The PDK used here is IHP SG13G2 with a modified .lib file: the timing, capacitance and power values were changed, while the .lef, .gds and wire RC files are unchanged. All results below are for the modified .lib, and differ from what the original PDK gives.

===== src/rtl/vga_stream_capture.sv =====
// VGA receive sink: measures active geometry, locks on two identical frames and
// streams locked frames as 24-bit Avalon-ST pixels (SOP/EOP) through a FWFT FIFO.
module vga_stream_capture #(
    parameter int SYNC_ACTIVE_LOW = 1,
    parameter int CNT_W           = 12,
    parameter int FIFO_DEPTH      = 16
) (
    input  logic             clk_clk,
    input  logic             reset_reset_n,
    input  logic             pix_en,
    input  logic             vga_HS,
    input  logic             vga_VS,
    input  logic             vga_BLANK,
    input  logic [7:0]       vga_R,
    input  logic [7:0]       vga_G,
    input  logic [7:0]       vga_B,
    output logic [23:0]      st_data,
    output logic             st_valid,
    input  logic             st_ready,
    output logic             st_sop,
    output logic             st_eop,
    output logic [CNT_W-1:0] h_active,
    output logic [CNT_W-1:0] v_active,
    output logic             locked,
    output logic             overflow,
    input  logic             clr_overflow
);

    localparam int                AW       = $clog2(FIFO_DEPTH);
    localparam logic [CNT_W-1:0]  CNT_MAX  = '1;
    localparam logic [AW:0]       DEPTH_C  = (AW + 1)'(FIFO_DEPTH);

    typedef enum logic [1:0] {WAIT_VS, VBLANK, ACTIVE, HBLANK} state_t;

    state_t           r_state, w_state_nxt;
    logic             r_vs_prev;
    logic [CNT_W-1:0] r_x, r_y, r_width;
    logic             r_bad;
    logic [CNT_W-1:0] r_h_active, r_v_active;
    logic             r_locked, r_overflow;
    logic             r_streaming, r_drop, r_sop_pend;
    logic             r_hold_v, r_hold_sop;
    logic [23:0]      r_hold_data;
    logic [25:0]      r_mem [FIFO_DEPTH];
    logic [AW-1:0]    r_wr_ptr, r_rd_ptr;
    logic [AW:0]      r_count;

    logic             w_vs_lvl, w_hs_lvl, w_vs_rise, w_hs_fault, w_in_frame;
    logic             w_frame_start, w_frame_end, w_pix, w_line_end;
    logic             w_first_line, w_line_bad, w_bad_fin, w_frame_bad, w_lock_nxt;
    logic             w_locked_next;
    logic [CNT_W-1:0] w_width_fin, w_y_inc, w_y_fin;
    logic [23:0]      w_rgb;
    logic             w_push, w_push_ok, w_ovf, w_pop, w_full;
    logic [25:0]      w_push_word, w_head;

    assign w_vs_lvl   = (SYNC_ACTIVE_LOW != 0) ? ~vga_VS : vga_VS;
    assign w_hs_lvl   = (SYNC_ACTIVE_LOW != 0) ? ~vga_HS : vga_HS;
    assign w_rgb      = {vga_R, vga_G, vga_B};
    assign w_in_frame = (r_state != WAIT_VS);

    // All frame events are qualified by pix_en so unsampled cycles leave state untouched.
    assign w_vs_rise     = pix_en & w_vs_lvl & ~r_vs_prev;
    assign w_hs_fault    = pix_en & w_hs_lvl & vga_BLANK;
    assign w_frame_start = w_vs_rise & ~w_hs_fault;
    assign w_frame_end   = w_frame_start & w_in_frame;
    assign w_pix         = pix_en & vga_BLANK & w_in_frame & ~w_vs_rise & ~w_hs_fault;
    assign w_line_end    = pix_en & ~vga_BLANK & (r_state == ACTIVE);

    assign w_first_line  = (r_y == '0);
    assign w_width_fin   = (w_line_end && w_first_line) ? r_x : r_width;
    assign w_y_inc       = (r_y == CNT_MAX) ? r_y : r_y + 1'b1;
    assign w_y_fin       = w_line_end ? w_y_inc : r_y;
    assign w_line_bad    = w_line_end && ((!w_first_line && (r_x != r_width)) || (r_y == CNT_MAX));
    assign w_bad_fin     = r_bad | w_line_bad;
    assign w_frame_bad   = w_bad_fin | vga_BLANK;
    assign w_lock_nxt    = !w_frame_bad && (w_width_fin == r_h_active) && (w_y_fin == r_v_active)
                           && (w_width_fin != '0) && (w_y_fin != '0);
    assign w_locked_next = w_frame_end ? w_lock_nxt : r_locked;

    always_comb begin
        w_state_nxt = r_state;
        if (pix_en) begin
            if (w_hs_fault) begin
                w_state_nxt = WAIT_VS;
            end else if (w_vs_rise) begin
                w_state_nxt = VBLANK;
            end else begin
                case (r_state)
                    VBLANK:  if (vga_BLANK)  w_state_nxt = ACTIVE;
                    ACTIVE:  if (!vga_BLANK) w_state_nxt = HBLANK;
                    HBLANK:  if (vga_BLANK)  w_state_nxt = ACTIVE;
                    default: w_state_nxt = r_state;
                endcase
            end
        end
    end

    always_ff @(posedge clk_clk or negedge reset_reset_n) begin
        if (!reset_reset_n) begin
            r_state   <= WAIT_VS;
            r_vs_prev <= 1'b0;
        end else begin
            r_state <= w_state_nxt;
            if (pix_en) r_vs_prev <= w_vs_lvl;
        end
    end

    always_ff @(posedge clk_clk or negedge reset_reset_n) begin
        if (!reset_reset_n) begin
            r_x        <= '0;
            r_y        <= '0;
            r_width    <= '0;
            r_bad      <= 1'b0;
            r_h_active <= '0;
            r_v_active <= '0;
            r_locked   <= 1'b0;
        end else begin
            if (w_hs_fault || w_frame_start) begin
                r_x     <= '0;
                r_y     <= '0;
                r_width <= '0;
                r_bad   <= 1'b0;
            end else begin
                if (w_pix && r_x != CNT_MAX) r_x <= r_x + 1'b1;
                if (w_line_end) begin
                    r_x     <= '0;
                    r_y     <= w_y_fin;
                    r_width <= w_width_fin;
                end
                r_bad <= w_bad_fin | (w_pix && (r_x == CNT_MAX));
            end
            if (w_frame_end && !w_frame_bad) begin
                r_h_active <= w_width_fin;
                r_v_active <= w_y_fin;
            end
            if (w_hs_fault)       r_locked <= 1'b0;
            else if (w_frame_end) r_locked <= w_lock_nxt;
        end
    end

    // The hold register delays each pixel by one so the last one can carry EOP at frame end.
    always_comb begin
        w_push      = 1'b0;
        w_push_word = '0;
        if (w_pix && r_streaming && !r_drop && r_hold_v) begin
            w_push      = 1'b1;
            w_push_word = {r_hold_sop, 1'b0, r_hold_data};
        end else if (w_frame_end && r_hold_v) begin
            w_push      = 1'b1;
            w_push_word = {r_hold_sop, 1'b1, r_hold_data};
        end
    end

    assign st_valid  = (r_count != '0);
    assign w_pop     = st_valid & st_ready;
    assign w_full    = (r_count == DEPTH_C) & ~w_pop;
    assign w_push_ok = w_push & ~w_full;
    assign w_ovf     = w_push & w_full;

    always_ff @(posedge clk_clk or negedge reset_reset_n) begin
        if (!reset_reset_n) begin
            r_streaming <= 1'b0;
            r_drop      <= 1'b0;
            r_sop_pend  <= 1'b0;
            r_hold_v    <= 1'b0;
            r_hold_sop  <= 1'b0;
            r_hold_data <= '0;
            r_overflow  <= 1'b0;
        end else begin
            if (w_hs_fault) begin
                r_streaming <= 1'b0;
                r_drop      <= 1'b0;
                r_hold_v    <= 1'b0;
            end else if (w_frame_start) begin
                r_streaming <= w_locked_next;
                r_drop      <= 1'b0;
                r_sop_pend  <= 1'b1;
                r_hold_v    <= 1'b0;
            end else if (w_pix && r_streaming && !r_drop) begin
                if (w_ovf) begin
                    r_drop   <= 1'b1;
                    r_hold_v <= 1'b0;
                end else begin
                    r_hold_v    <= 1'b1;
                    r_hold_data <= w_rgb;
                    r_hold_sop  <= r_sop_pend;
                    r_sop_pend  <= 1'b0;
                end
            end
            if (w_ovf)             r_overflow <= 1'b1;
            else if (clr_overflow) r_overflow <= 1'b0;
        end
    end

    always_ff @(posedge clk_clk) begin
        if (w_push_ok) r_mem[r_wr_ptr] <= w_push_word;
    end

    always_ff @(posedge clk_clk or negedge reset_reset_n) begin
        if (!reset_reset_n) begin
            r_wr_ptr <= '0;
            r_rd_ptr <= '0;
            r_count  <= '0;
        end else begin
            if (w_push_ok) r_wr_ptr <= r_wr_ptr + 1'b1;
            if (w_pop)     r_rd_ptr <= r_rd_ptr + 1'b1;
            case ({w_push_ok, w_pop})
                2'b10:   r_count <= r_count + 1'b1;
                2'b01:   r_count <= r_count - 1'b1;
                default: r_count <= r_count;
            endcase
        end
    end

    assign w_head   = r_mem[r_rd_ptr];
    assign {st_sop, st_eop, st_data} = st_valid ? w_head : '0;
    assign h_active = r_h_active;
    assign v_active = r_v_active;
    assign locked   = r_locked;
    assign overflow = r_overflow;

endmodule


===== config.mk =====
export PLATFORM = ihp-sg13g2
export DESIGN_NAME = vga_stream_capture
export DESIGN_NICKNAME = d
export VERILOG_FILES = /design/src/rtl/vga_stream_capture.sv
export SDC_FILE = /design/constraint.sdc
export NUM_CORES = 1
export LEC_CHECK = 0
export BUFFER_PORTS_ARGS = -buffer_cell sg13g2_buf_2
export CAP_MARGIN = 20
export CORE_ASPECT_RATIO = 0.75
export CORE_MARGIN = 20
export CORE_UTILIZATION = 40
export DETAILED_ROUTE_END_ITERATION = 6
export GPL_ROUTABILITY_DRIVEN = 0
export LIB_FILES = /design/modified/sg13g2_stdcell_typ_1p20V_25C.lib
export MAX_ROUTING_LAYER = Metal4
export SLEW_MARGIN = 20
export SYNTH_ARGS = -nofsm -noshare
export SYNTH_HDL_FRONTEND = slang
export SYNTH_SLANG_ARGS = --single-unit

===== constraint.sdc =====
create_clock -name clk_clk -period 2.9 [get_ports clk_clk]
set_clock_uncertainty 0.15 [all_clocks]
set_input_delay 0.145 -clock clk_clk [delete_from_list [all_inputs] [get_ports clk_clk]]
set_output_delay 0.145 -clock clk_clk [all_outputs]
set_load 0.02 [all_outputs]

===== ihp-sg13g2_excerpts/config.mk =====
# Some lines of ihp-sg13g2/config.mk
# The design's config.mk overrides what is set with ?=.
export DONT_USE_CELLS += \
sg13g2_lgcp_1 \
sg13g2_sighold \
sg13g2_slgcp_1 \
sg13g2_dfrbp_2
export IO_PLACER_V ?= Metal2
export IO_PLACER_H ?= Metal3
export MIN_ROUTING_LAYER    ?= Metal2
export MAX_ROUTING_LAYER    ?= Metal5

===== ihp-sg13g2_excerpts/tech.lef =====
# Some lines of ihp-sg13g2/lef/sg13g2_tech.lef
LAYER Metal1
  TYPE ROUTING ;
  DIRECTION HORIZONTAL ;
  PITCH 0.42 ;
  WIDTH 0.16 ;
END Metal1
LAYER Metal2
  TYPE ROUTING ;
  DIRECTION VERTICAL ;
  PITCH 0.48 ;
  WIDTH 0.20 ;
END Metal2
LAYER Metal3
  TYPE ROUTING ;
  DIRECTION HORIZONTAL ;
  PITCH 0.42 ;
  WIDTH 0.20 ;
END Metal3
LAYER Metal4
  TYPE ROUTING ;
  DIRECTION VERTICAL ;
  PITCH 0.48 ;
  WIDTH 0.20 ;
END Metal4
LAYER Metal5
  TYPE ROUTING ;
  DIRECTION HORIZONTAL ;
  PITCH 0.42 ;
  WIDTH 0.20 ;
END Metal5
# Some lines of ihp-sg13g2/lef/sg13g2_stdcell.lef
SITE CoreSite
  CLASS CORE ;
  SIZE 0.48 BY 3.78 ;
END CoreSite

===== ihp-sg13g2_excerpts/setRC.tcl =====
# Some lines of ihp-sg13g2/setRC.tcl
# Resistance in kohm and capacitance in pF, per um of wire. Final timing uses extracted values instead.
set_layer_rc -layer Metal2 -resistance 2.53519E-03 -capacitance 1.69121E-04
set_layer_rc -layer Metal3 -resistance 1.54329E-03 -capacitance 1.82832E-04
set_layer_rc -layer Metal4 -resistance 6.31424E-04 -capacitance 1.66454E-04
set_layer_rc -layer Metal5 -resistance 6.84051E-04 -capacitance 8.57431E-05
set_wire_rc -signal -resistance 2.07259E-03 -capacitance 1.73072E-04
set_wire_rc -clock -resistance 2.48603E-03 -capacitance 1.44812E-04

===== ihp-sg13g2_excerpts/modified/cells.lib =====
/* modified .lib (not the original values) */
/* Excerpt of the modified library that the flow read. It holds, for a selection of cell families,
   the type with the most total area after synthesis (run 1). Some cells of the worst setup path
   after synthesis (run 1) are included. Delay tables are given for some arcs of that path, cut to
   the rows and columns near its slews and loads. Where several tables fit an arc's edges, the
   slowest sets its delay; tables that set no delay on this path are left out. Further tables are
   examples, with their first few index points only. Everything else is left out. */
/* /design/modified/sg13g2_stdcell_typ_1p20V_25C.lib (modified) */
library (sg13g2_stdcell_typ_1p20V_25C) {
  delay_model : table_lookup;
  capacitive_load_unit (1,pf);
  leakage_power_unit : "1pW";
  time_unit : "1ns";
  voltage_unit : "1V";
  nom_voltage : 1.2;
  power_lut_template (POWER_7x7ds1) {
    variable_1 : input_transition_time;
    variable_2 : total_output_net_capacitance;
  }
  lu_table_template (TIMING_DELAY_7x7ds1) {
    variable_1 : input_net_transition;
    variable_2 : total_output_net_capacitance;
  }
  power_lut_template (passive_POWER_7x1ds1) {
    variable_1 : input_transition_time;
  }
  cell (sg13g2_a21oi_1) {
    area : 9.072;
    cell_leakage_power : 88.1473;
    pin (Y) {
      direction : "output";
      function : "!((A1*A2)+B1)";
    }
    pin (A1) {
      direction : "input";
      capacitance : 0.00301392;
    }
    pin (A2) {
      direction : "input";
      capacitance : 0.00304949;
    }
    pin (B1) {
      direction : "input";
      capacitance : 0.00287829;
    }
  }
  cell (sg13g2_a221oi_1) {
    area : 14.5152;
    pin (Y) {
      direction : "output";
      function : "!((A1*A2)+(B1*B2)+C1)";
      timing () {
        related_pin : "B1";
        timing_sense : negative_unate;
        timing_type : combinational;
        when : "(A1 * !A2 * B2 * !C1)";
        cell_rise (TIMING_DELAY_7x7ds1) {
          index_1 ("0.0966, 0.174");
          index_2 ("0.001, 0.0234, 0.039");
          values ( \
            "0.108673, 0.290096, 0.413051", \
            "0.126012, 0.313206, 0.43647" \
          );
        }
      }
    }
    pin (A1) {
      direction : "input";
      capacitance : 0.00296655;
    }
    pin (A2) {
      direction : "input";
      capacitance : 0.00300247;
    }
    pin (B1) {
      direction : "input";
      capacitance : 0.00292453;
    }
    pin (B2) {
      direction : "input";
      capacitance : 0.00302059;
    }
    pin (C1) {
      direction : "input";
      capacitance : 0.0028559;
    }
  }
  cell (sg13g2_and2_1) {
    area : 9.072;
    cell_leakage_power : 119.721;
    pin (X) {
      direction : "output";
      function : "(A*B)";
      timing () {
        related_pin : "A";
        timing_sense : positive_unate;
        timing_type : combinational;
        cell_rise (TIMING_DELAY_7x7ds1) {
          index_1 ("0.0186, 0.0966");
          index_2 ("0.001, 0.0234, 0.039");
          values ( \
            "0.0603307, 0.122925, 0.162694", \
            "0.0896234, 0.153103, 0.192804" \
          );
        }
      }
    }
    pin (A) {
      direction : "input";
      capacitance : 0.00269511;
    }
    pin (B) {
      direction : "input";
      capacitance : 0.00268829;
    }
  }
  cell (sg13g2_buf_2) {
    area : 9.072;
    cell_leakage_power : 105.296;
    pin (X) {
      direction : "output";
      function : "A";
    }
    pin (A) {
      direction : "input";
      capacitance : 0.00272403;
    }
  }
  cell (sg13g2_buf_8) {
    area : 23.5872;
    pin (X) {
      direction : "output";
      function : "A";
      timing () {
        related_pin : "A";
        timing_sense : positive_unate;
        timing_type : combinational;
        cell_fall (TIMING_DELAY_7x7ds1) {
          index_1 ("0.0186, 0.0966");
          index_2 ("0.001, 0.1872");
          values ( \
            "0.0586279, 0.119583", \
            "0.0931841, 0.155264" \
          );
        }
      }
    }
    pin (A) {
      direction : "input";
      capacitance : 0.00890841;
    }
  }
  cell (sg13g2_dfrbpq_1) {
    area : 48.9888;
    cell_leakage_power : 255.258;
    pin (Q) {
      direction : "output";
      function : "IQ";
      timing () {
        related_pin : "CLK";
        timing_sense : non_unate;
        timing_type : rising_edge;
        cell_fall (TIMING_DELAY_7x7ds1) {
          index_1 ("0.0186, 0.0966");
          index_2 ("0.001, 0.0234, 0.039");
          values ( \
            "0.197485, 0.267671, 0.311976", \
            "0.245624, 0.315972, 0.360452" \
          );
        }
      }
    }
    pin (CLK) {
      direction : "input";
      capacitance : 0.00387755;
      internal_power () {
        rise_power (passive_POWER_7x1ds1) {
          index_1 ("0.0186, 0.0966");
          values ( \
            "0.00618621, 0.00596988" \
          );
        }
      }
    }
    pin (D) {
      direction : "input";
      capacitance : 0.00198747;
    }
    pin (RESET_B) {
      direction : "input";
      capacitance : 0.00712132;
    }
    ff (IQ,IQN) {
      clear : "RESET_B'";
      clocked_on : "CLK";
      next_state : "D";
    }
  }
  cell (sg13g2_inv_1) {
    area : 5.4432;
    cell_leakage_power : 37.1719;
    pin (Y) {
      direction : "output";
      function : "!(A)";
      timing () {
        related_pin : "A";
        timing_sense : negative_unate;
        timing_type : combinational;
        cell_rise (TIMING_DELAY_7x7ds1) {
          index_1 ("0.0186, 0.0966");
          index_2 ("0.001, 0.0234");
          values ( \
            "0.0189195, 0.0781051", \
            "0.0366467, 0.117189" \
          );
        }
      }
    }
    pin (A) {
      direction : "input";
      capacitance : 0.00278143;
    }
  }
  cell (sg13g2_mux2_1) {
    area : 18.144;
    pin (X) {
      direction : "output";
      function : "(!S*A0)+(S*A1)";
      timing () {
        related_pin : "S";
        timing_sense : negative_unate;
        timing_type : combinational;
        when : "(A0 * !A1)";
        cell_fall (TIMING_DELAY_7x7ds1) {
          index_1 ("0.0186, 0.0966, 0.174");
          index_2 ("0.001, 0.0234, 0.039");
          values ( \
            "0.209297, 0.309073, 0.363625", \
            "0.259708, 0.359375, 0.414111", \
            "0.291832, 0.391321, 0.446282" \
          );
        }
      }
    }
    pin (A0) {
      direction : "input";
      capacitance : 0.00342008;
    }
    pin (A1) {
      direction : "input";
      capacitance : 0.00354807;
    }
    pin (S) {
      direction : "input";
      capacitance : 0.00621188;
    }
  }
  cell (sg13g2_mux4_1) {
    area : 38.1024;
    cell_leakage_power : 316.183;
    pin (X) {
      direction : "output";
      function : "(A0*(!S0*!S1))+(A1*(S0*!S1))+(A2*(!S0*S1))+(A3*(S0*S1))";
      internal_power () {
        related_pin : "S1";
        rise_power (POWER_7x7ds1) {
          index_1 ("0.0186, 0.0966");
          index_2 ("0.001, 0.0234, 0.039");
          values ( \
            "0.00409006, 0.00425462, 0.00427975", \
            "0.00425143, 0.00445075, 0.00446384" \
          );
        }
      }
    }
    pin (A0) {
      direction : "input";
      capacitance : 0.00342235;
    }
    pin (A1) {
      direction : "input";
      capacitance : 0.00339448;
    }
    pin (A2) {
      direction : "input";
      capacitance : 0.00342069;
    }
    pin (A3) {
      direction : "input";
      capacitance : 0.00349666;
    }
    pin (S0) {
      direction : "input";
      capacitance : 0.010146;
    }
    pin (S1) {
      direction : "input";
      capacitance : 0.0061722;
    }
  }
  cell (sg13g2_nand2_1) {
    area : 7.2576;
    cell_leakage_power : 52.8096;
    pin (Y) {
      direction : "output";
      function : "!(A*B)";
    }
    pin (A) {
      direction : "input";
      capacitance : 0.00305909;
    }
    pin (B) {
      direction : "input";
      capacitance : 0.00315681;
    }
  }
  cell (sg13g2_nand4_1) {
    area : 10.8864;
    pin (Y) {
      direction : "output";
      function : "!(A*B*C*D)";
      timing () {
        related_pin : "D";
        timing_sense : negative_unate;
        timing_type : combinational;
        cell_fall (TIMING_DELAY_7x7ds1) {
          index_1 ("0.0186, 0.0966, 0.174");
          index_2 ("0.001, 0.0234");
          values ( \
            "0.0779789, 0.245237", \
            "0.102266, 0.272586", \
            "0.11891, 0.29463" \
          );
        }
      }
    }
    pin (A) {
      direction : "input";
      capacitance : 0.00304329;
    }
    pin (B) {
      direction : "input";
      capacitance : 0.00319096;
    }
    pin (C) {
      direction : "input";
      capacitance : 0.00321081;
    }
    pin (D) {
      direction : "input";
      capacitance : 0.0031793;
    }
  }
  cell (sg13g2_nor2_1) {
    area : 7.2576;
    cell_leakage_power : 71.3142;
    pin (Y) {
      direction : "output";
      function : "!(A+B)";
    }
    pin (A) {
      direction : "input";
      capacitance : 0.00304068;
    }
    pin (B) {
      direction : "input";
      capacitance : 0.00291906;
    }
  }
  cell (sg13g2_nor4_2) {
    area : 21.7728;
    pin (Y) {
      direction : "output";
      function : "!(A+B+C+D)";
      timing () {
        related_pin : "B";
        timing_sense : negative_unate;
        timing_type : combinational;
        cell_rise (TIMING_DELAY_7x7ds1) {
          index_1 ("0.0186, 0.0966, 0.174");
          index_2 ("0.001, 0.0468");
          values ( \
            "0.0915057, 0.32784", \
            "0.113324, 0.350801", \
            "0.127524, 0.369062" \
          );
        }
      }
    }
    pin (A) {
      direction : "input";
      capacitance : 0.00575888;
    }
    pin (B) {
      direction : "input";
      capacitance : 0.00571716;
    }
    pin (C) {
      direction : "input";
      capacitance : 0.00567206;
    }
    pin (D) {
      direction : "input";
      capacitance : 0.00553397;
    }
  }
  cell (sg13g2_o21ai_1) {
    area : 9.072;
    cell_leakage_power : 63.32;
    pin (Y) {
      direction : "output";
      function : "!((A1+A2)*B1)";
      timing () {
        related_pin : "A1";
        timing_sense : negative_unate;
        timing_type : combinational;
        cell_rise (TIMING_DELAY_7x7ds1) {
          index_1 ("0.0186, 0.0966");
          index_2 ("0.001, 0.0234, 0.039");
          values ( \
            "0.0641678, 0.214682, 0.317745", \
            "0.0915344, 0.245791, 0.349125" \
          );
        }
      }
      internal_power () {
        related_pin : "B1";
        rise_power (POWER_7x7ds1) {
          index_1 ("0.0186, 0.0966, 0.174");
          index_2 ("0.001, 0.0234");
          values ( \
            "0.00126008, 0.0016422", \
            "0.00114597, 0.00146658", \
            "0.00125629, 0.00135895" \
          );
        }
      }
    }
    pin (A1) {
      direction : "input";
      capacitance : 0.00475389;
    }
    pin (A2) {
      direction : "input";
      capacitance : 0.00471025;
    }
    pin (B1) {
      direction : "input";
      capacitance : 0.00452558;
    }
  }
  cell (sg13g2_or2_1) {
    area : 9.072;
    cell_leakage_power : 71.2349;
    pin (X) {
      direction : "output";
      function : "(A+B)";
    }
    pin (A) {
      direction : "input";
      capacitance : 0.00306125;
    }
    pin (B) {
      direction : "input";
      capacitance : 0.00284843;
    }
  }
  cell (sg13g2_or4_2) {
    area : 16.3296;
    pin (X) {
      direction : "output";
      function : "(A+B+C+D)";
      timing () {
        related_pin : "B";
        timing_sense : positive_unate;
        timing_type : combinational;
        cell_fall (TIMING_DELAY_7x7ds1) {
          index_1 ("0.0186, 0.0966");
          index_2 ("0.001, 0.0468");
          values ( \
            "0.315146, 0.46169", \
            "0.352027, 0.498478" \
          );
        }
      }
    }
    pin (A) {
      direction : "input";
      capacitance : 0.00318422;
    }
    pin (B) {
      direction : "input";
      capacitance : 0.00309396;
    }
    pin (C) {
      direction : "input";
      capacitance : 0.00305474;
    }
    pin (D) {
      direction : "input";
      capacitance : 0.00294879;
    }
  }
  cell (sg13g2_tiehi) {
    area : 7.2576;
    cell_leakage_power : 29.6137;
    pin (L_HI) {
      direction : "output";
      function : "1";
    }
  }
  cell (sg13g2_xnor2_1) {
    area : 14.5152;
    cell_leakage_power : 179.186;
    pin (Y) {
      direction : "output";
      function : "!(A^B)";
      timing () {
        related_pin : "A";
        timing_sense : non_unate;
        timing_type : combinational;
        cell_rise (TIMING_DELAY_7x7ds1) {
          index_1 ("0.0186, 0.0966");
          index_2 ("0.001, 0.0234, 0.039");
          values ( \
            "0.0543961, 0.186415, 0.276347", \
            "0.0819378, 0.218583, 0.308879" \
          );
        }
      }
    }
    pin (A) {
      direction : "input";
      capacitance : 0.00708346;
    }
    pin (B) {
      direction : "input";
      capacitance : 0.00641127;
    }
  }
}

The following results are with the modified .lib, not the original.
=== After elaboration in Yosys (flattened, before gate mapping) ===
Memories as Yosys holds them, arrays and structs flattened.
Cells that the tools add are included.

* Register bits: 108
* Memory bits (writable): 416
* Logic and storage cells: 149
* Memories kept: 1

* Add/subtract/negate cells: 6
* Reductions and logical operators: 38
* Eq/ne operators: 15
* Bitwise operators: 29
* Mux-type cells: 41

{| class="wikitable"
|+ Memories
! name !! depth !! width !! rd ports !! clocked after memory_dff !! write ports !! line !! RTL
|-
| r_mem || 16 || 26 || 1 || 0 || 1 || 44 || <nowiki>logic [25:0] r_mem [FIFO_DEPTH];</nowiki>
|}

{| class="wikitable"
|+ Operators with widths
! operator !! number
|-
| 2-to-1 mux 12 bit || 10
|-
| 2-to-1 mux 26 bit || 3
|-
| adder 12 x 1 -> 12 bit, second input constant || 2
|-
| == test 12 bit || 2
|-
| == test 12 bit, second input constant || 2
|-
| nonzero test 12 bit || 2
|-
| 2-to-1 mux 1 bit || 22
|-
| bitwise AND 1 bit || 16
|-
| logical AND 1 bit || 14
|-
| logical NOT 12 bit || 1
|-
| inequality test 12 bit || 1
|-
| inequality test 12 bit, second input constant || 1
|-
| nonzero test 2 bit || 6
|-
| NOT 1 bit || 10
|-
| one-hot mux 5 bit (2 select lines) || 1
|-
| nonzero test 3 bit || 3
|-
| adder 4 x 1 -> 4 bit, second input constant || 2
|-
| 2-to-1 mux 2 bit || 4
|-
| AND reduction 4 bit || 2
|-
| == test 2 bit, second input constant || 3
|-
| adder 5 x 1 -> 5 bit, second input constant || 1
|-
| == test 5 bit, second input constant || 1
|-
| nonzero test 5 bit || 1
|-
| subtractor 5 x 1 -> 5 bit, second input constant || 1
|-
| 12 further kinds || 18
|}

=== Depth between registers and ports, before layout ===
Gate-level depths: netlist (run 1).

* Word-level depth: 15
* Depth in mapped cells: 13

=== Least setup slack after synthesis (run 1) ===
No wires, ideal clock.

* Path kind: flip-flop to flip-flop
* Start: reg r_y[7]
* End: reg r_streaming
* Setup slack: 0.863 ns
* Buffers on the path: 3
* Arrival time: 1.712 ns
* Setup time: 0.175 ns
* Period minus slack after synthesis: 2.037 ns
* Cell stages (with the launch flop): 12
* Path through: dfrbpq_1 buf_8 nor4_2 nand4_1 buf_2 nor2_2 buf_8 mux2_1 or4_2 nor4_1 nand4_1 a221oi_1

* Longest elaborated chain between the ends: 15
* Elaborated cells on any way between the ends: 25
* Those cells by class: add/sub (1); eq/ne (3); mux (6); bitwise (2); reduce/logical (13)

{| class="wikitable"
|+ RTL lines
! what !! line !! RTL
|-
| from (decl) || 37 || <nowiki>logic [CNT_W-1:0] r_x, r_y, r_width;</nowiki>
|-
| from (signal assigned) || 128 || <nowiki>r_y <= w_y_fin;</nowiki>
|-
| branches (longest 11 deep; another with adder 12 x 1 -> 12 bit) || - ||
|-
| logical AND 1 bit * || 78 || <nowiki>&& (w_width_fin != '0) && (w_y_fin != '0);</nowiki>
|-
| 2-to-1 mux 1 bit * || - ||
|-
| 2-to-1 mux 1 bit * || 175 || <nowiki>end else if (w_frame_start) begin</nowiki>
|-
| 2-to-1 mux 1 bit * || 171 || <nowiki>if (w_hs_fault) begin</nowiki>
|-
| to (signal assigned) || 176 || <nowiki>r_streaming <= w_locked_next;</nowiki>
|-
| to (decl) || 41 || <nowiki>logic r_streaming, r_drop, r_sop_pend;</nowiki>
|}

Every way passes the cells marked *. The select of a mux whose other input is x is not followed.
A chain may end at the register's enable or synchronous reset.

=== Final worst setup path (run 1) ===
* Start: reg r_rd_ptr[0]
* End: out st_data[20]

* Longest elaborated chain between the ends: 2

{| class="wikitable"
|+ RTL lines
! what !! line !! RTL
|-
| from (decl) || 45 || <nowiki>logic [AW-1:0] r_wr_ptr, r_rd_ptr;</nowiki>
|-
| from (signal assigned) || 207 || <nowiki>if (w_pop) r_rd_ptr <= r_rd_ptr + 1'b1;</nowiki>
|-
| memory read (16 x 26 bit) || - ||
|-
| 2-to-1 mux 26 bit || 217 || <nowiki>assign {st_sop, st_eop, st_data} = st_valid ? w_head : '0;</nowiki>
|-
| to (decl) || 17 || <nowiki>output logic [23:0] st_data,</nowiki>
|}

Every way passes these cells.

=== Use of the excerpt's cells after synthesis (run 1) ===
{| class="wikitable"
|+ Cells by type
! cell !! number !! total area (um2)
|-
| dfrbpq_1 || 524 || 25670.1
|-
| mux4_1 || 130 || 4953.3
|-
| o21ai_1 || 449 || 4073.3
|-
| nand2_1 || 498 || 3614.3
|-
| mux2_1 || 58 || 1052.4
|-
| buf_2 || 108 || 979.8
|-
| xnor2_1 || 33 || 479.0
|-
| and2_1 || 48 || 435.5
|-
| nor2_1 || 40 || 290.3
|-
| buf_8 || 11 || 259.5
|-
| a21oi_1 || 27 || 244.9
|-
| nand4_1 || 18 || 196.0
|-
| inv_1 || 30 || 163.3
|-
| nor4_2 || 3 || 65.3
|-
| a221oi_1 || 3 || 43.5
|-
| or2_1 || 4 || 36.3
|-
| or4_2 || 2 || 32.7
|-
| tiehi || 1 || 7.3
|-
| types not in the excerpt (22) || 281 || 2900.9
|-
| all cells || 2268 || 45497.6
|}

=== Slew, load and delay along the worst setup path after synthesis (run 1) ===
No wires, ideal clock.

* Path kind: flip-flop to flip-flop
* Launch clock arrival: 0.0000 ns

{| class="wikitable"
|+ Arcs
! cell !! timing arc !! edges !! input slew (ns) !! load capacitance (pF) !! cell delay (ns)
|-
| dfrbpq_1 || CLK to Q || rise to fall || 0.0000 || 0.0088 || 0.2103
|-
| buf_8 || A to X || fall to fall || 0.0470 || 0.0235 || 0.0786
|-
| nor4_2 || B to Y || fall to rise || 0.0236 || 0.0060 || 0.1188
|-
| nand4_1 || C to Y || rise to fall || 0.0988 || 0.0027 || 0.1119
|-
| buf_2 || A to X || fall to fall || 0.0723 || 0.0263 || 0.1120
|-
| nor2_2 || B to Y || fall to rise || 0.0497 || 0.0091 || 0.0565
|-
| buf_8 || A to X || rise to rise || 0.0517 || 0.0341 || 0.0790
|-
| mux2_1 || S to X || rise to fall || 0.0296 || 0.0030 || 0.2255
|-
| or4_2 || B to X || fall to fall || 0.0541 || 0.0030 || 0.3382
|-
| nor4_1 || C to Y || fall to rise || 0.0721 || 0.0033 || 0.1219
|-
| nand4_1 || D to Y || rise to fall || 0.1059 || 0.0059 || 0.1419
|-
| a221oi_1 || B1 to Y || fall to rise || 0.0994 || 0.0020 || 0.1172
|}

* Arrival time: 1.7119 ns
* Required time: 2.5750 ns
* Setup slack: 0.8631 ns

The following results are with the modified .lib, not the original.
==> results.yml, run 1 <==
status:
  status: "complete, but fails checks"
  failed_checks: "max-fanout violations"
critical_path:
  required_ns: 2.61
  crit_path_end_kind: "output port"
  worstSetupPathType: "reg -> out"
  reg2reg_slack_ns: 0.43
  critPathMaxFanout: 8
  crit_path_start_kind: "flip-flop"
  worstPathArrival_ns: 2.23
min_path:
  hp-class: "in -> reg"
grt:
  grt_pass1_wl_um: 135000
  grt_pass1_vias: 19000
  grt-ovfl-total: 0
  antenna_found_initial: 0
  grt_max_degree: 17
  grtUsageTotal_pct: 10.9
place:
  hpwl_um: 66700
  port-buffer-count: 84
cells_and_area:
  drive_gt1_share_pct: 8.58
  layout_common_cells: "dfrbpq_1 (524), nand2_1 (498), o21ai_1 (449)"
  final_nets: 2943
  final_common_cell: "dfrbpq_1"
  insertedDiodeCount: 0
  syn2layout_area_growth_pct: 18.5
floorplanning:
  row_count: 76
  die_x_um: 429
  boundaryPins: 85
  die_h_um: 332
  die-area_um2: 143000
  start_util_pct: 40.7
  core_region_area_um2: 112000
  nWellTaps: 0
sta:
  worst_pin_slew_ns: 0.566
  setup_tns_ns: 0
  max_freq_ghz: 0.396
  drv_fanout: 1
  maxSlewHeadroom_pct: 77.4
  finalHoldViolCount: 0
  min_period_over_period_pct: 87.2
  fin_hold_ws_ns: 0.175
  setup_violations: 0
  min_period_ns: 2.53
  drv_slew: 0
  rsz0062_at_grt: "false"
synth:
  synthSimpleGateAreaFrac_pct: 12.6
  syn_area_um2: 45500
  synth_warnings: 1
  synth_compound_area_share_pct: 9.94
  synth_comb_area_leader: "multiplexers"
  ys_seq_area_share_pct: 56.4
  muxShareOfSynthArea_pct: 13.3
  synth_xor_xnor_area_share_pct: 1.63
  synthCells: 2268
  syn_avg_cell_area_um2: 20.1
  ys_seq_elements: 524
  yosysUniqueCellTypes: 40
routing:
  wl_metal3_um: 39300
  routed_via_density: 6.11
  drtIter0Drc: 817
  drc_errors: 0
  vias: 17900
  wl_per_cell_um: 30.0
  ant_nets: 0
  drt-pass1-iter-count: 4
  drt_wl_total_um: 87800
  routedLengthmetal2_um: 46400
  dr_wl_metal4_um: 2200
power_and_ir_drop:
  power.density_nw_per_um2: 264
  power_leakage_nw: 2060
  ir_drop_mv: 5.30
clock_network:
  cts_buffers: 83
  ctsLongestPathBuffers: 3
  cts.htree.levels: 4
  cts.sinks: 524
  insertion_delay_ns: 0.31
  postCtsSetupBuffers: 0
  cts.root.buffer_cell: "buf_16"
  tritoncts: "built"
  cts.clk_slew.worst_paths_ns: 0.03
job:
  drv_cap: 0
-- registers in the layout, summed over array words and instances, names as in the netlist, 2 cells and up --
signal       cells
r_rd_ptr         4
r_mem          416
r_hold_data     24
r_wr_ptr         4
r_state          2
r_y             12
r_width         12
r_count          5
h_active        12
r_x             12
v_active        12
-- per-stage QoR --
step           worst slack (ns)  util, %  cell area, µm²  instances  power (W)
2_1_floorplan             0.863        -           48500       2683    0.00795
3_3_place_gp              0.508     43.8           48900       2792    0.00848
3_5_place_dp              0.437     43.8           48900       2792    0.00850
4_1_cts                   0.275     48.3           53900       2924     0.0143
5_1_grt                   0.192     48.3           53900       2924     0.0148
6_report                  0.372     48.3           53900       2924     0.0143
-- cell type report --
| class | instances | area [µm²] |
|---|---|---|
| fill | 6160 | 57800 |
| sequential | 524 | 25700 |
| multi-input combinational | 1446 | 17000 |
| clock buffer | 98 | 4450 |
| timing repair buffer | 410 | 3590 |
| tie | 416 | 3020 |
| inverter | 30 | 163 |
-- power by group --
group          switching (W)  internal [W]
Combinational        0.00126       0.00128
Sequential          0.000215       0.00571
Clock                0.00264       0.00314
Total                0.00412        0.0101
-- routing by layer --
layer   track usage (%)  part of all wire (%)
Metal5                -                     0
Metal4           0.0872                   2.5
Metal3             13.1                    45
Metal2             19.0                    53
-- path summary, 6_finish.rpt --
kind,from,to,cells past startpoint
max reg2reg,r_y[0],r_streaming,8
max in group asynchronous,reset_reset_n,r_rd_ptr[1],5
min in group asynchronous,reset_reset_n,h_active[8],2
min,clr_overflow,overflow,3
max,r_rd_ptr[0],st_data[20],5
min reg2reg,r_drop,r_drop,2
-- repair_timing --
action,CTS,global route
endpoints found under the hold margin,38,0
hold buffers,34,0
resized for setup,0,0
-- worst max-delay path: stages (launching register included) --
cell and delay, ns:
dfrbpq_1 0.33, buf_1 0.42, mux4_1 0.56, mux4_1 0.40, and2_1 0.11, buf_2 0.09
-- Yosys cell counts --
master | count | area share, %
nor4_2 | 3 | 0.14
xnor2_1 | 33 | 1.1
a21oi_1 | 27 | 0.54
nor3_2 | 4 | 0.14
nand2_1 | 498 | 7.9
buf_8 | 11 | 0.57
and3_1 | 6 | 0.17
buf_2 | 108 | 2.2
nor4_1 | 15 | 0.36
or2_2 | 1 | 0.024
dfrbpq_1 | 524 | 56
nand3_1 | 27 | 0.54
tiehi | 1 | 0.016
mux2_2 | 2 | 0.088
a221oi_1 | 3 | 0.096
nand2_2 | 1 | 0.024
o21ai_1 | 449 | 9.0
nand4_1 | 18 | 0.43
buf_1 | 113 | 1.8
nor2_2 | 4 | 0.096
or3_1 | 2 | 0.056
and4_2 | 2 | 0.072
or2_1 | 4 | 0.080
mux2_1 | 58 | 2.3
buf_16 | 2 | 0.20
or4_1 | 2 | 0.064
xor2_1 | 18 | 0.57
a22oi_1 | 9 | 0.21
and2_1 | 48 | 0.96
mux4_1 | 130 | 11
nor2b_1 | 9 | 0.18
buf_4 | 33 | 1.1
a21o_1 | 5 | 0.14
and4_1 | 4 | 0.13
inv_1 | 30 | 0.36
nand3b_1 | 2 | 0.056
nor2_1 | 40 | 0.64
or4_2 | 2 | 0.072
nor3_1 | 12 | 0.24
nand2b_1 | 8 | 0.16
-- cell families after synthesis --
kind of cell              Yosys count
and+or+nand+nor                   712
other                               1
AOI/OAI and AO/OA                 493
buffers and inverters             297
muxes                             190
xor gates and xnor gates           51
DFF                               524
No activity file was read; power rests on OpenSTA's default activity.
==> inputs of run 2 (changes only) <==
--- a/config.mk
+++ b/config.mk
@@ -7,7 +7,7 @@
 export LEC_CHECK = 0
 export BUFFER_PORTS_ARGS = -buffer_cell sg13g2_buf_2
 export CAP_MARGIN = 20
-export CORE_ASPECT_RATIO = 0.75
+export CORE_ASPECT_RATIO = 0.5
 export CORE_MARGIN = 20
 export CORE_UTILIZATION = 40
 export DETAILED_ROUTE_END_ITERATION = 6
The following results are with the modified .lib, not the original.
==> run 2 against run 1 <==
Net effect: the run still ends with max-fanout violations unresolved; sequential power hardly changed; final area is essentially flat; register-to-register slack worse by 0.05 ns; power hardly changed; final cell count increased by 0.24%; critical endpoint is now st_data[23].
==> results.yml, run 2 (synthesis gave the netlist of run 1 again) <==
sta:
  max_freq_ghz: 0.388
  setup_violations: 0
  drv_slew: 0
  worst_pin_slew_ns: 0.600
  drv_fanout: 1
  min_period_ns: 2.58
  maxSlewHeadroom_pct: 76.1
  finalHoldViolCount: 0
  min_period_over_period_pct: 88.8
  rsz0062_at_grt: "false"
  setup_tns_ns: 0
floorplanning:
  nWellTaps: 0
  core_region_area_um2: 112000
  boundaryPins: 85
  die-area_um2: 144000
  die_x_um: 517
  row_count: 62
  start_util_pct: 40.7
  die_h_um: 278
cells_and_area:
  syn2layout_area_growth_pct: 18.5
  multiInputGateArea_um2: 17000
  drive_gt1_share_pct: 7.95
  insertedDiodeCount: 0
  fillers: 6191
  largest_reg_flops: 416
  stdcell_count: 2931
  register_area_um2: 25700
  final_nets: 2950
  largest-register: "r_mem"
  final_common_cell: "dfrbpq_1"
  largest_registers: "r_mem x416, r_hold_data x24"
  layout_common_cells: "dfrbpq_1 (524), nand2_1 (498), o21ai_1 (449)"
critical_path:
  crit_path_start_kind: "flip-flop"
  crit_path_end_kind: "output port"
  required_ns: 2.61
  critPathMaxFanout: 8
  r2r_end: "r_mem[4][13]"
  reg2reg_depth: 10
  worstPathArrival_ns: 2.28
  worstSetupPathType: "reg -> out"
  reg2reg_from: "r_state[1]"
  reg2reg_slack_ns: 0.38
  endpoint: "st_data[23]"
  critPathLaunch: "r_rd_ptr[0]"
power_and_ir_drop:
  power_leakage_nw: 2050
  ir_drop_mv: 7.24
  power.density_nw_per_um2: 264
place:
  hpwl_um: 64500
  port-buffer-count: 84
  placedCellCount: 2798
routing:
  vias: 17700
  drc_errors: 0
  drtIter0Drc: 747
  wl_per_cell_um: 29.3
  routed_via_density: 6.05
  drt-pass1-iter-count: 5
  ant_nets: 0
  drt_wl_total_um: 85900
grt:
  grt_pass1_vias: 18800
  grt-ovfl-total: 0
  grt-busiest-layer: "Metal2"
  grt_use_metal4_pct: 0
  antenna_found_initial: 0
  grt_max_degree: 17
  grtUsageTotal_pct: 10.6
  gr-usage-metal2_pct: 18.7
  grt_pass1_wl_um: 133000
  grt_use_metal3_pct: 12.7
clock_network:
  cts.htree.levels: 4
  cts.root.buffer_cell: "buf_16"
  cts.sinks: 524
  cts_buffers: 83
  insertion_delay_ns: 0.31
  ctsLongestPathBuffers: 3
  cts.clk_slew.worst_paths_ns: 0.02
  tritoncts: "built"
status:
  status: "complete, but fails checks"
  failed_checks: "max-fanout violations"
job:
  drv_cap: 0
min_path:
  hold_depth: 2
  hp-class: "reg -> reg"
run 2: report_power, final:
part	switching, W	internal [W]
clock	0.00265	0.00314
sequential	0.000214	0.00571
combinational	0.00126	0.00127
total	0.00412	0.0101
run 2: what timing repair did:
item	in CTS	in global routing
hold endpoints to repair	40	0
hold buffers	35	0
resized for setup	0	0
setup buffers	0	0
run 2: per-layer routing:
layer	vias up	wire, µm
Metal1	9237	-
Metal4	0	1520
Metal2	8233	45600
Metal5	-	0
Metal3	266	38800
run 2: worst min path at each step:
stage,startpoint,to,slack (ns)
global route,clr_overflow,overflow,0.15
global placement,clr_overflow,overflow,0.17
floorplan,clr_overflow,overflow,0.09
detailed placement,clr_overflow,overflow,0.18
CTS,clr_overflow,overflow,0.13
finish,r_mem[5][23],r_mem[5][23],0.20
run 2: area by class of cell:
cell class | count | share of cell area (%)
inverter | 30 | 0.303
tie | 416 | 5.60
timing repair buffer | 417 | 6.68
multi-input combinational | 1446 | 31.6
clock buffer | 98 | 8.24
sequential | 524 | 47.6
run 2: critical path, cell delays in order (launching register included):
cell      delay, ns
dfrbpq_1       0.47
buf_2          0.23
buf_2          0.24
mux4_1         0.46
mux4_1         0.37
and2_1         0.11
buf_2          0.09
run 2: metrics by stage:
step	setup WS, ns	instance area, µm²	utilization [%]	hold WS (ns)	total power [W]
floorplan	0.863	48500	-	0.0890	0.00795
global placement	0.460	48900	43.8	0.170	0.00848
detailed placement	0.371	48900	43.8	0.177	0.00850
CTS	0.173	53900	48.3	0.133	0.0143
global route	0.0874	53900	48.3	0.148	0.0148
finish	0.325	53900	48.3	0.199	0.0143
==> inputs of run 3 (changes only) <==
--- a/config.mk
+++ b/config.mk
@@ -5,15 +5,18 @@
 export SDC_FILE = /design/constraint.sdc
 export NUM_CORES = 1
 export LEC_CHECK = 0
-export BUFFER_PORTS_ARGS = -buffer_cell sg13g2_buf_2
 export CAP_MARGIN = 20
+export CELL_PAD_IN_SITES_DETAIL_PLACEMENT = 1
+export CELL_PAD_IN_SITES_GLOBAL_PLACEMENT = 1
 export CORE_ASPECT_RATIO = 0.5
 export CORE_MARGIN = 20
-export CORE_UTILIZATION = 40
+export CORE_UTILIZATION = 52
 export DETAILED_ROUTE_END_ITERATION = 6
+export DONT_BUFFER_PORTS = 1
 export GPL_ROUTABILITY_DRIVEN = 0
 export LIB_FILES = /design/modified/sg13g2_stdcell_typ_1p20V_25C.lib
 export MAX_ROUTING_LAYER = Metal4
+export PLACE_DENSITY_LB_ADDON = 0.1
 export SLEW_MARGIN = 20
 export SYNTH_ARGS = -nofsm -noshare
 export SYNTH_HDL_FRONTEND = slang
The following results are with the modified .lib, not the original.
==> run 3 against run 2 <==
Net effect: the flow still finishes with violations (max-fanout violations); sequential power up 0.7%; via count about the same; combinational power up 2%; utilization up 14 points; final area down 1.3%; register-to-register slack better by 0.02 ns; flip-flop and latch count unchanged.
==> results.yml, run 3 (synthesis gave the netlist of run 1 again) <==
sta:
  drv_fanout: 1
  worst_pin_slew_ns: 0.563
  finalHoldViolCount: 0
  maxSlewHeadroom_pct: 77.5
  rsz0062_at_grt: "false"
  drv_slew: 0
  setup_tns_ns: 0
  min_period_ns: 2.57
  min_period_over_period_pct: 88.8
  max_freq_ghz: 0.388
  setup_violations: 0
power_and_ir_drop:
  ir_drop_mv: 10.4
  power.density_nw_per_um2: 269
  pwr-share-clk_pct: 40.5
  power_w: 0.0143
  p_comb_share_pct: 17.9
  pwr-share-seq_pct: 41.6
  p_sw_w: 0.00422
  sw_frac_of_total_pct: 29.4
  power_leakage_nw: 1100
  p_int_w: 0.0101
clock_network:
  cts.root.buffer_cell: "buf_16"
  insertion_delay_ns: 0.31
  cts.clk_slew.worst_paths_ns: 0.03
  postCtsSetupBuffers: 0
  cts_buffers: 83
  cts.sinks: 524
  cts.htree.levels: 4
  tritoncts: "built"
  ctsLongestPathBuffers: 3
routing:
  drt-pass1-iter-count: 5
  drc_errors: 0
  ant_nets: 0
  wl_metal3_um: 43200
  routed_via_density: 6.24
  drtIter0Drc: 685
  dr_wl_metal4_um: 1730
  wl_per_cell_um: 33.3
  vias: 17700
  routedLengthmetal2_um: 49800
  drt_wl_total_um: 94700
critical_path:
  critPathMaxFanout: 8
  worstPathArrival_ns: 2.28
  cpPeakStageDelay_ns: 0.54
  crit_path_end_kind: "output port"
  required_ns: 2.61
  critPathLaunch: "r_rd_ptr[0]"
  cp_slowest_cell: "mux4_1"
  crit_top_cell: "mux4_1"
  reg2reg_from: "r_state[1]"
  path_cells: "buf_8 > buf_1 > mux4_1 > mux4_1 > and2_1"
  worstSetupPathType: "reg -> out"
  crit_path_start_kind: "flip-flop"
grt:
  grtUsageTotal_pct: 14.7
  antenna_found_initial: 0
  grt_pass1_wl_um: 143000
  grt_pass1_vias: 19200
  grt-ovfl-total: 0
  grt_max_degree: 38
floorplanning:
  start_util_pct: 53.3
  row_count: 54
  boundaryPins: 85
  die-area_um2: 114000
  die_h_um: 249
  core_region_area_um2: 85300
  nWellTaps: 0
  die_x_um: 458
status:
  failed_checks: "max-fanout violations"
  status: "complete, but fails checks"
place:
  hpwl_um: 67400
  port-buffer-count: 0
  placed_cell_area_um2: 48000
  placedCellCount: 2692
job:
  drv_cap: 0
cells_and_area:
  drive_gt1_share_pct: 5.83
  insertedDiodeCount: 0
  stdcell_count: 2845
  largest-register: "r_mem"
  syn2layout_area_growth_pct: 17.0
  final_area_um2: 53200
  final_nets: 2864
  final_common_cell: "dfrbpq_1"
  largest_reg_flops: 416
  largest_registers: "r_mem x416, r_hold_data x24"
  layout_common_cells: "dfrbpq_1 (524), nand2_1 (498), o21ai_1 (449)"
  fillers: 4987
min_path:
  hp-class: "in -> reg"
  min-delay-start: "vga_VS"
run 3: area by class of cell:
type                       count  area (µm²)  area share [%]
sequential                   524       25700            48.2
timing repair buffer         331        2910            5.47
inverter                      30         163           0.307
tie                          416        3020            5.67
clock buffer                  98        4450            8.35
multi-input combinational   1446       17000            32.0
run 3: timing repair:
item / CTS / global route
hold buffers: 38 / 0
endpoints found under the hold margin: 82 / 0
resized for setup: 0 / 0
run 3: final timing paths:
path / to / slack [ns] / cells past startpoint
max: st_data[20] / 0.33 / 5
max reg2reg: r_mem[11][10] / 0.40 / 10
min reg2reg: r_mem[10][13] / 0.20 / 2
max in group asynchronous: r_wr_ptr[1] / 1.49 / 3
min in group asynchronous: r_width[7] / 0.29 / 1
min: r_state[0] / 0.06 / 4
run 3: critical path: cells and delay by family (launching register included):
kind,cells,cell delay (ns)
buf+inv,2,0.56
mux,2,0.95
flops,1,0.31
simple gates,1,0.16
run 3: power groups by stage:
stage | logic [W] | clock network [W] | registers [W]
6_report | 0.00257 | 0.00581 | 0.00597
5_1_grt | 0.00271 | 0.00614 | 0.00600
4_1_cts | 0.00256 | 0.00586 | 0.00597
3_5_place_dp | 0.00249 | 0 | 0.00602
3_3_place_gp | 0.00246 | 0 | 0.00602
2_1_floorplan | 0.00209 | 0 | 0.00585
run 3: through the flow:
stage | hold WS, ns | utilization (%) | setup WS (ns)
4_1_cts | 0.0144 | 62.2 | 0.246
2_1_floorplan | 0.0890 | - | 0.863
3_5_place_dp | 0.0933 | 56.3 | 0.436
5_1_grt | 0.0450 | 62.4 | 0.163
6_report | 0.0555 | 62.4 | 0.326
3_3_place_gp | 0.0941 | 56.3 | 0.486
run 3: layer usage:
layer	vias to the layer above	global-route usage, %	part of all wire (%)
Metal1	9084	-	-
Metal2	8417	25.6	53
Metal3	240	17.6	46
Metal4	0	0.0887	1.8
Metal5	-	-	0
